$ cat config.mk
export PLATFORM = asap7
export DESIGN_NAME = lcd_camera_sequencer
export DESIGN_NICKNAME = d
export VERILOG_FILES = /design/src/rtl/lcd_camera_sequencer.sv
export SDC_FILE = /design/constraint.sdc
export NUM_CORES = 1
export LEC_CHECK = 0
export BUFFER_PORTS_ARGS = -buffer_cell BUFx2_ASAP7_75t_R
export CORE_UTILIZATION = 40
export CORNER = TC
export DETAILED_ROUTE_END_ITERATION = 10
export PLACE_DENSITY = 0.75
export SETUP_SLACK_MARGIN = 40.0
export SLEW_MARGIN = 10
export SYNTH_ARGS = -nofsm -noshare
export SYNTH_HDL_FRONTEND = slang
export SYNTH_SLANG_ARGS = --single-unit
export TNS_END_PERCENT = 10
$ cat constraint.sdc
# times in ps, capacitances in fF
create_clock -name Clock -period 430 [get_ports Clock]
set_input_delay 43 -clock Clock [delete_from_list [all_inputs] [get_ports Clock]]
set_output_delay 43 -clock Clock [all_outputs]
set_load 5 [all_outputs]
$ cat src/rtl/lcd_camera_sequencer.sv
// lcd_camera_sequencer
// Power-up / reload sequencer for the LCD + camera component.
//  - FSM: LCD config start, SDRAM FIFO load release, staged unit enables
//    separated by a programmable delay, and a reload path driven by Nios.
//  - VSync-synchronised shadow register for the filter configuration.
//  - Active-window pixel read-enable generator.
//
// Handshake note: Config_update is a one-cycle valid qualifying Config_out.
// There is no ready; the filter pipe must take the new value in that cycle.
// Config_out itself holds its value until the next VSync falling edge.
//
// State codes (visible on State for Nios and for checkers):
//   0 RESET, 1 CFG_WAIT, 2 STAGE_WAIT, 3 STAGE_NEXT, 4 RUN, 5 RELOAD.
//   Codes 6 and 7 are unreachable and recover to RESET.

module lcd_camera_sequencer #(
  parameter int NUM_STAGES = 2,
  parameter int DELAY_W    = 20,
  parameter int CFG_W      = 32,
  parameter int H_W        = 11,
  parameter int V_W        = 10,
  parameter int H_START    = 216,
  parameter int H_ACTIVE   = 640,
  parameter int V_START    = 35,
  parameter int V_ACTIVE   = 480
) (
  input  logic                  Clock,
  input  logic                  Resetn,
  output logic                  Config_start,
  input  logic                  Config_done,
  output logic [NUM_STAGES-1:0] Stage_enable,
  output logic                  RD_Load,
  output logic                  WR_Load,
  input  logic [2:0]            Reload_req,
  output logic [2:0]            State,
  input  logic [DELAY_W-1:0]    Delay_limit,
  input  logic                  VSync,
  input  logic [CFG_W-1:0]      Config_in,
  output logic [CFG_W-1:0]      Config_out,
  output logic                  Config_update,
  input  logic [H_W-1:0]        H_Count,
  input  logic [V_W-1:0]        V_Count,
  input  logic                  Clock_en,
  output logic                  Read_en
);

  // ---------------------------------------------------------------------
  // State encoding
  // ---------------------------------------------------------------------
  localparam logic [2:0] ST_RESET      = 3'd0;
  localparam logic [2:0] ST_CFG_WAIT   = 3'd1;
  localparam logic [2:0] ST_STAGE_WAIT = 3'd2;
  localparam logic [2:0] ST_STAGE_NEXT = 3'd3;
  localparam logic [2:0] ST_RUN        = 3'd4;
  localparam logic [2:0] ST_RELOAD     = 3'd5;

  localparam int              IDX_W    = (NUM_STAGES > 1) ? $clog2(NUM_STAGES) : 1;
  localparam logic [IDX_W-1:0] LAST_IDX = IDX_W'(NUM_STAGES - 1);

  // Active window bounds, evaluated at counter width (unsigned, exclusive).
  localparam logic [H_W-1:0] H_LO = H_W'(H_START - 2);
  localparam logic [H_W-1:0] H_HI = H_W'(H_START - 1 + H_ACTIVE);
  localparam logic [V_W-1:0] V_LO = V_W'(V_START - 2);
  localparam logic [V_W-1:0] V_HI = V_W'(V_START - 1 + V_ACTIVE);

  // ---------------------------------------------------------------------
  // Internal state
  // ---------------------------------------------------------------------
  logic [DELAY_W-1:0]    delay_cnt;
  logic [IDX_W-1:0]      stage_idx;
  logic [1:0]            vsync_hist;
  logic                  delay_reached;
  logic [NUM_STAGES-1:0] stage_bit;
  logic                  in_window;

  // Delay phase ends once the counter meets the threshold. Using >= means a
  // threshold lowered mid-wait ends the wait on the next cycle instead of
  // letting the counter run all the way round.
  always_comb begin
    delay_reached = (delay_cnt >= Delay_limit);
    stage_bit     = NUM_STAGES'(1) << stage_idx;
  end

  // Pixel lies strictly inside the active window (both axes).
  always_comb begin
    in_window = (H_Count > H_LO) && (H_Count < H_HI) &&
                (V_Count > V_LO) && (V_Count < V_HI);
  end

  // Sequencer FSM: config start, FIFO load release, staged enables, reload.
  always_ff @(posedge Clock or negedge Resetn) begin
    if (!Resetn) begin
      State        <= ST_RESET;
      Config_start <= 1'b0;
      Stage_enable <= '0;
      RD_Load      <= 1'b1;
      WR_Load      <= 1'b1;
      delay_cnt    <= '0;
      stage_idx    <= '0;
    end else begin
      case (State)
        ST_RESET: begin
          Config_start <= 1'b1;
          State        <= ST_CFG_WAIT;
        end

        ST_CFG_WAIT: begin
          Config_start <= 1'b0;
          // Config_start must already be low so a stale Config_done from a
          // previous run cannot be taken as completion of this start pulse.
          if (Config_done && !Config_start) begin
            RD_Load   <= 1'b0;
            WR_Load   <= 1'b0;
            delay_cnt <= '0;
            stage_idx <= '0;
            State     <= ST_STAGE_WAIT;
          end
        end

        ST_STAGE_WAIT, ST_STAGE_NEXT: begin
          if (delay_reached) begin
            Stage_enable <= Stage_enable | stage_bit;
            delay_cnt    <= '0;
            if (stage_idx == LAST_IDX) begin
              State <= ST_RUN;
            end else begin
              stage_idx <= stage_idx + IDX_W'(1);
              State     <= ST_STAGE_NEXT;
            end
          end else begin
            delay_cnt <= delay_cnt + DELAY_W'(1);
          end
        end

        ST_RUN: begin
          if (Reload_req[2]) begin
            Stage_enable <= '0;
            RD_Load      <= Reload_req[0];
            WR_Load      <= Reload_req[1];
            delay_cnt    <= '0;
            State        <= ST_RELOAD;
          end
        end

        ST_RELOAD: begin
          // Count out the settle delay, then hold the counter until Nios
          // withdraws the request. Config_done is still high, so CFG_WAIT
          // exits straight away without a new config start.
          if (delay_reached) begin
            if (!Reload_req[2]) begin
              State <= ST_CFG_WAIT;
            end
          end else begin
            delay_cnt <= delay_cnt + DELAY_W'(1);
          end
        end

        default: begin
          State <= ST_RESET;
        end
      endcase
    end
  end

  // VSync shadow: reload Config_out only on a registered VSync falling edge.
  always_ff @(posedge Clock or negedge Resetn) begin
    if (!Resetn) begin
      vsync_hist    <= 2'b00;
      Config_out    <= '0;
      Config_update <= 1'b0;
    end else begin
      vsync_hist <= {vsync_hist[0], VSync};
      if (vsync_hist == 2'b10) begin
        Config_out    <= Config_in;
        Config_update <= 1'b1;
      end else begin
        Config_update <= 1'b0;
      end
    end
  end

  // Read request: only once the LCD stage is up, inside the active window,
  // and on the pixel-clock phase where Clock_en is low.
  always_ff @(posedge Clock or negedge Resetn) begin
    if (!Resetn) begin
      Read_en <= 1'b0;
    end else begin
      Read_en <= Stage_enable[NUM_STAGES-1] & in_window & ~Clock_en;
    end
  end

endmodule

* Word-level counts from Yosys, hierarchy flattened
Index checks and enable logic that the tools add are counted.
Storage, ports and cells: word-level logic and storage cells 77, output and inout port bits 42, input port bits 81, flip-flop bits (word level) 65
Operators by class: add/subtract/negate cells 2, equality and inequality tests 12, mux-type cells 25, reductions and logical operators 17, bitwise gates (word level) 4, order comparisons 5, shifts and indexed selects 1
Operator list (number):
- 20-bit 2-to-1 mux | 4
- 20-bit one-hot mux with 4 select lines | 1
- 20-bit by 1-bit adder with 20-bit output (second input constant) | 1
- 20-bit >= comparator | 1
- 3-bit 2-to-1 mux | 6
- 3-bit one-hot mux with 5 select lines | 1
- 2-bit != test (second input constant) | 6
- 11-bit by 8-bit > comparator with 1-bit output (second input constant) | 1
- 11-bit by 10-bit < comparator with 1-bit output (second input constant) | 1
- 10-bit by 6-bit > comparator with 1-bit output (second input constant) | 1
- 10-bit < comparator (second input constant) | 1
- 3-bit AND reduction | 3
- 1-bit one-hot mux with 2 select lines | 4
- 2-bit nonzero test | 4
- 3-bit by 2-bit equality test with 1-bit output (second input constant) | 2
- 3-bit equality test (second input constant) | 2
- 1-bit 2-to-1 mux | 6
- 5-bit AND reduction | 1
- 1-bit logical AND | 4
- 2-bit 2-to-1 mux | 2
- 2-bit one-hot mux with 2 select lines | 1
- 4-bit AND reduction | 1
- 4-bit nonzero test | 1
- 3-bit by 1-bit equality test with 1-bit output (second input constant) | 1
- 9 further kinds | 10

* Depth between registers and ports, before layout
Gate-level depths: netlist (run 1).
word-level depth 6, gate-level depth with buffers 9, depth with buffers taken out 7

* Worst setup path after synthesis (run 1)
Ideal clock, no wire load.
kind register -> register, start point register delay_cnt[2], end point register delay_cnt[18], cell stages (with the launch flop) 8, period minus slack after synthesis 384.7 ps, path buffers 0, arrival time 376.0 ps, data required time 421.3 ps, library setup time 8.7 ps, setup slack 45.3 ps, path through DFFASRHQNx1 OR4x1 OR5x1 OR4x1 OR3x1 OR2x2 AO22x1 AO32x1
On the way: word-level cells in the longest chain between the ends 3, elaborated cells on any way between the ends 7, classes of those cells add/sub: 1; order compare: 1; eq/ne: 1; mux: 3; reduce/logical: 1
Ends and longest elaborated chain:
- start, declared | line 69 | logic [DELAY_W-1:0] delay_cnt;
- start signal, assigned | line 131 | delay_cnt <= delay_cnt + DELAY_W'(1);
- start signal, assigned | line 154 | delay_cnt <= delay_cnt + DELAY_W'(1);
- 20-bit by 1-bit adder with 20-bit output or 20-bit >= comparator (tied branches) | line 131, 154, 80
- 20-bit 2-to-1 mux (tied with other cells) | line 149 | if (delay_reached) begin
- 20-bit one-hot mux with 4 select lines or 4-bit AND reduction (tied branches)
Parallel ways exist; a longest one is shown, timed or not. The select of a mux whose other input is x is not followed. A chain may end at the register's enable or synchronous reset.

* Final worst setup path (run 1)
start point register delay_cnt[0], end point register delay_cnt[18]
Same word-level chain as after synthesis.

==> impl_metrics.csv, run 1 <==
group,metric,value,unit
sta,finalSetupTns,0,ps
route,viasPerCell,6.37,
cts,cts_tree,"built",
floorplan,io_pins,123,
sta,slew_violations,0,
placement,placed_cell_area,70.1,sq um
critical_path,critPathBufInv,0,
cts,cts.path.max_buffers,2,
sta,tightest_slew,203,ps
sta,holdWs,7.20,ps
global_routing,first_global_vias,4436,
critical_path,start_kind,"flop",
floorplan,dieArea,192,sq um
pwr,power,0.509,mW
run_status,status,"finished clean",
critical_path,cp-startpoint,"delay_cnt[0]",
cells_and_area,design_area,75.6,sq um
route,wirelength,1270,um
synthesis,yosysTopAreaCell,"DFFASRHQNx1",
cells_and_area,nNetsFinal,732,
critical_path,path_max_fanout,6,
route,drc,0,
critical_path,cpPeakStageDelay,76,ps
global_routing,track_usage,0.0794,
critical_path,cp_cell_sequence,"OR4x1, OR5x1, OR4x1, OR3x1, OR2x2, AO22x1, AO32x1",
cells_and_area,syn2layout_area_growth,34.1,%
synthesis,synth_area_per_cell,0.137,sq um
floorplan,dieWidth,13.9,um
synthesis,ys_types,36,
floorplan,coreArea,137,sq um
sta,fin_crit,380,ps
critical_path,crit_top_cell,"OR4x1",
synthesis,synth_seq_area_share,0.437,
route,vias,4727,
sta,finalHoldViolCount,0,
critical_path,critPathTopFamily,"simple AND/OR/NAND/NOR gates",
cts,htreeDepth,3,
sta,maxClockFrequency,2630,MHz
cells_and_area,antenna_cells,0,
synthesis,async_flop_share,1.00,
critical_path,path_class,"reg -> reg",
pwr,switching_share,0.382,
critical_path,cpMaxStageDelayCell,"DFFASRHQNx1",
critical_path,critPathArrivalTime,435,ps
hold_path,hp-class,"in -> async",
cts,clkTransAtPathRegs,23,ps
cells_and_area,fillerInstances,674,
pwr,power.switching,0.194,mW
global_routing,grt_pass1_wl,2020,um
placement,dp_hpwl,932,um
pwr,peakVddDrop,2.56,mV
floorplan,die_h,13.9,um
pwr,clkPwrFrac,0.236,
route,wl_per_cell,1.71,um
synthesis,synth_area_leaders,"DFFASRHQNx1, NOR2x1, AO21x1, INVx1, AO22x1",
global_routing,grt_overflow,0,
floorplan,num_rows,43,
pwr,p_int,0.315,mW
sta,rsz0062_at_grt,"false",
sta,slew_headroom,0.366,
synthesis,ys_seq_elements,65,
route,drt_iter0_drc,218,
critical_path,r2r-start,"delay_cnt[0]",
synthesis,synthFlopType,"DFFASRHQNx1",
run,drv_cap,0,
route,drt_first_pass_iters,4,
cts,clock_latency,62,ps
floorplan,start_util,0.411,
pwr,power.static_leakage,55.8,nW
sta,skew,3.84,ps
pwr,combPwrFrac,0.394,
global_routing,grt_max_degree,65,
placement,port_buffers,121,
cts,cts_root_buf,"BUFx4",
cells_and_area,drive_gt1_frac,0.392,
synthesis,synth_warnings,1,
synthesis,synth_top_area_frac,0.437,
synthesis,synth_cells,413,
sta,post-route-period-util,0.883,
sta,finalSetupViolCount,0,
synthesis,synthesis.area,56.4,sq um
route,antenna_left,0,
cts,clock-sinks,65,
critical_path,cp-end-kind,"flop",
cts,cts_inserted_buffers,9,
placement,place.gp.congestion,0.570,
pwr,p_per_area,6740,nW/um^2
pwr,p_seq_frac,0.369,
cells_and_area,utilization,0.550,
critical_path,required,486,ps
path summary, 6_finish.rpt:
path / cells past startpoint / to / slack (ps)
max in group asynchronous: 2 / delay_cnt[9] / 306
max: 7 / delay_cnt[18] / 50
max reg2reg: 7 / delay_cnt[18] / 50
min in group Clock: 2 / Read_en / 11
min reg2reg: 1 / vsync_hist[1] / 52
min: 1 / Config_out[28] / 7
area by class of cell:
class / instances / area [sq um] / area share
Clock buffer: 12 / 1.27 / 0.0168
Inverter: 75 / 3.28 / 0.0434
Tap cell: 86 / 2.51 / 0.0332
Sequential cell: 65 / 24.6 / 0.326
Tie cell: 65 / 2.84 / 0.0376
Timing Repair Buffer: 180 / 13.5 / 0.178
Multi-Input combinational cell: 255 / 27.3 / 0.361
Clock inverter: 4 / 0.321 / 0.00424
kinds of logic after synthesis:
group	synth area share
simple gates	0.194
compound gates	0.236
buf+inv	0.0802
flops	0.437
xor+xnor	0.0401
fa+ha+maj	0.0116
other cells	0.000776
cells in the final DEF (no fill, tap or decap), drive strengths merged, types with 4 or more instances in the layout:
cell type  count
OR2           12
AND2           5
AO32          14
AND4           4
OR3           10
DFFASRHQN     65
OR4            8
AND3          13
OA21          12
AO22          17
INV           79
NAND2          9
TIEHI         65
NOR2          53
OA211          5
MAJ            5
BUF          192
OAI21          4
XOR2          11
AO21          44
flip-flops by register name (all words and copies together) (netlist names):
| register | count |
|---|---|
| Config_out | 32 |
| delay_cnt | 20 |
| State | 3 |
| Stage_enable | 2 |
| vsync_hist | 2 |
| Config_start | 1 |
| Config_update | 1 |
| RD_Load | 1 |
| Read_en | 1 |
| WR_Load | 1 |
| stage_idx | 1 |
repair_timing:
item,in CTS,in global routing
gates resized for setup,1,1
hold buffers,30,5
setup buffers,0,15
endpoints found under the hold margin,29,5
setup endpoints to repair,18,18
pin swaps,0,2
per-layer routing:
metal | track usage | wire length, um | part of all wire
M7 | 0 | 0 | 0
M6 | 0 | 0 | 0
M5 | 0.0383 | 82 | 0.065
M4 | 0.0230 | 123 | 0.097
M3 | 0.155 | 602 | 0.47
M2 | 0.175 | 462 | 0.36
worst register-to-register path, stage delays in order (launching register included):
cell and delay (ps):
DFFASRHQNx1 76, OR4x1 56, OR5x1 67, OR4x1 48, OR3x1 41, OR2x2 30, AO22x1 26, AO32x1 30
stage by stage:
stage          cells  setup WS, ps
2_1_floorplan    477          45.3
3_3_place_gp     676          37.5
3_5_place_dp     676          28.7
4_1_cts          722          27.7
5_1_grt          742          40.6
6_report         742          50.4
power by group through the flow:
stage          Combinational (mW)  Clock, mW  Sequential, mW
6_report                    0.201      0.120           0.188
4_1_cts                     0.185      0.122           0.191
3_5_place_dp                0.179          0           0.195
5_1_grt                     0.209      0.128           0.190
3_3_place_gp                0.176          0           0.195
2_1_floorplan               0.135          0           0.191
synthesized netlist by cell type (2+ instances only):
cell,count
AO21x1,44
AO211x2,3
OR5x1,2
AOI211x1,3
OR2x2,12
OA22x2,2
NAND2x1,9
INVx1,75
DFFASRHQNx1,65
AND4x1,4
AND3x1,13
XOR2x2,11
AO32x1,14
OA211x2,5
OA21x2,12
MAJx2,5
NOR2x1,53
BUFx2,17
AO221x1,2
AOI21x1,3
AND2x2,5
XNOR2x2,2
OAI21x1,4
AND5x1,2
OR4x1,8
OAI22x1,3
AO22x1,17
OR3x1,10
Note: power is estimated with default switching activity, not from simulation.
==> run 2: changes to the inputs <==
- PLACE_DENSITY: 0.75 -> not set
==> run 2 against run 1 <==
  * Utilization down 0.064 points
  * Largest power group unchanged
  * Sequential share of layout area about the same
  * Maximum frequency down 2.9%
  * Die area unchanged
  * Highest routed layer unchanged
  * Worst hold slack better by 3.8 ps
  * Non-clock buffer count down 2
==> impl_metrics.csv, run 2 (synthesis gave the netlist of run 1 again) <==
group,metric,value,unit
run_status,status,"finished clean",
cells_and_area,final_cell_mix,"BUFx2, INVx1, DFFASRHQNx1, TIEHIx1, NOR2x1",
global_routing,grt_pass1_wl,2030,um
pwr,power.static_leakage,55.4,nW
critical_path,r2r_end,"delay_cnt[18]",
critical_path,critPathBufInv,0,
floorplan,dieArea,192,sq um
sta,tightest_slew,197,ps
cells_and_area,antenna_cells,0,
cells_and_area,top_regs,"Config_out x32, delay_cnt x20, State x3",
cells_and_area,drive_gt1_frac,0.390,
critical_path,start_kind,"flop",
sta,post-route-period-util,0.909,
critical_path,r2r_cells,7,
route,wirelength,1230,um
cts,clock-sinks,65,
cells_and_area,largest-register,"Config_out",
run,drv_cap,0,
cells_and_area,syn2layout_area_growth,33.9,%
critical_path,path_class,"reg -> reg",
sta,holdWs,11.0,ps
floorplan,die_h,13.9,um
cells_and_area,mostFrequentLayoutCell,"BUFx2",
cells_and_area,largest_reg_flops,32,
critical_path,cp-end-kind,"flop",
critical_path,critPathTopFamily,"simple AND/OR/NAND/NOR gates",
sta,skew,3.88,ps
critical_path,regToRegSetupSlack,39,ps
route,drt_iter0_drc,104,
sta,fin_crit,391,ps
route,wirelength_m2,458,um
route,wl_per_cell,1.67,um
placement,place.gp.congestion,0.536,
cts,clock_latency,63,ps
pwr,p_per_area,6810,nW/um^2
floorplan,io_pins,123,
cts,cts_root_buf,"BUFx4",
route,wl_m3,593,um
pwr,peakVddDrop,1.71,mV
sta,slew_violations,0,
critical_path,required,487,ps
sta,slew_headroom,0.385,
sta,rsz0062_at_grt,"true",
sta,finalSetupViolCount,0,
global_routing,grt_overflow,0,
cts,clkTransAtPathRegs,22,ps
global_routing,grt_max_degree,65,
cts,cts.path.max_buffers,2,
route,dr_wl_m4,95,um
route,viasPerCell,6.21,
cells_and_area,nNetsFinal,730,
cells_and_area,ff_latch_area,24.6,sq um
critical_path,r2r-start,"delay_cnt[3]",
critical_path,critPathArrivalTime,448,ps
floorplan,coreArea,137,sq um
critical_path,cp-startpoint,"delay_cnt[3]",
route,drc,0,
critical_path,cp_cell_sequence,"OR4x1, OR5x1, OR4x1, OR3x1, OR2x2, AO22x1, AO32x1",
route,drt_first_pass_iters,3,
critical_path,cp.depth,7,
hold_path,hp-class,"in -> reg",
placement,dp_hpwl,902,um
cts,cts_tree,"built",
cells_and_area,multiInputGateArea,27.3,sq um
global_routing,first_global_vias,4452,
route,vias,4597,
sta,finalHoldViolCount,0,
floorplan,dieWidth,13.9,um
critical_path,crit_top_cell,"OR4x1",
critical_path,endpoint,"delay_cnt[18]",
critical_path,cpMaxStageDelayCell,"OR5x1",
sta,maxClockFrequency,2560,MHz
cts,htreeDepth,3,
critical_path,cpPeakStageDelay,74,ps
global_routing,track_usage,0.0806,
cells_and_area,fillerInstances,777,
cts,cts_inserted_buffers,9,
critical_path,path_max_fanout,7,
route,antenna_left,0,
sta,finalSetupTns,0,ps
floorplan,num_rows,43,
floorplan,start_util,0.411,
placement,port_buffers,121,
-- run 2: cell type report --
| cell class | count | area share |
|---|---|---|
| clock buffers | 13 | 0.0191 |
| clock inverters | 3 | 0.00367 |
| inverters | 75 | 0.0435 |
| multi-input cells | 255 | 0.361 |
| flip-flops and latches | 65 | 0.326 |
| well taps | 86 | 0.0332 |
| tie cells | 65 | 0.0377 |
| repair buffers | 178 | 0.176 |
-- run 2: repair_timing --
item / CTS / global route
resized for setup: 1 / 1
hold buffers: 38 / 0
hold endpoints to repair: 51 / 0
setup endpoints to repair: 15 / 12
setup buffers: 0 / 2
-- run 2: worst min-delay path by stage --
stage | start | to | slack [ps] | cells after the start
2_1_floorplan | Resetn | RD_Load | 16 | 0
3_3_place_gp | VSync | vsync_hist[0] | 50 | 1
6_report | H_Count[8] | Read_en | 11 | 2
3_5_place_dp | VSync | vsync_hist[0] | 49 | 1
4_1_cts | H_Count[8] | Read_en | 9 | 2
5_1_grt | H_Count[8] | Read_en | 6 | 2
-- run 2: metal layers --
layer	part of all wire	GRT usage
M2	0.37	0.171
M6	0	0
M4	0.077	0.0244
M7	0	0
M5	0.071	0.0460
M3	0.48	0.157
-- run 2: power by group --
part | switching [mW] | total, mW | internal, mW
Sequential | 0.0207 | 0.186 | 0.165
Clock | 0.0675 | 0.131 | 0.0630
Combinational | 0.106 | 0.198 | 0.0916
-- run 2: per-stage QoR --
stage | utilization | setup slack, ps | instance area, sq um | total power [mW] | std cells
after floorplan | - | 45.3 | 59.2 | 0.326 | 477
after global placement | 0.515 | 32.2 | 70.8 | 0.379 | 684
after detailed placement | 0.515 | 27.2 | 70.8 | 0.380 | 684
after CTS | 0.548 | 39.2 | 75.3 | 0.517 | 738
after global routing | 0.550 | 29.7 | 75.5 | 0.535 | 740
final | 0.550 | 39.0 | 75.5 | 0.514 | 740
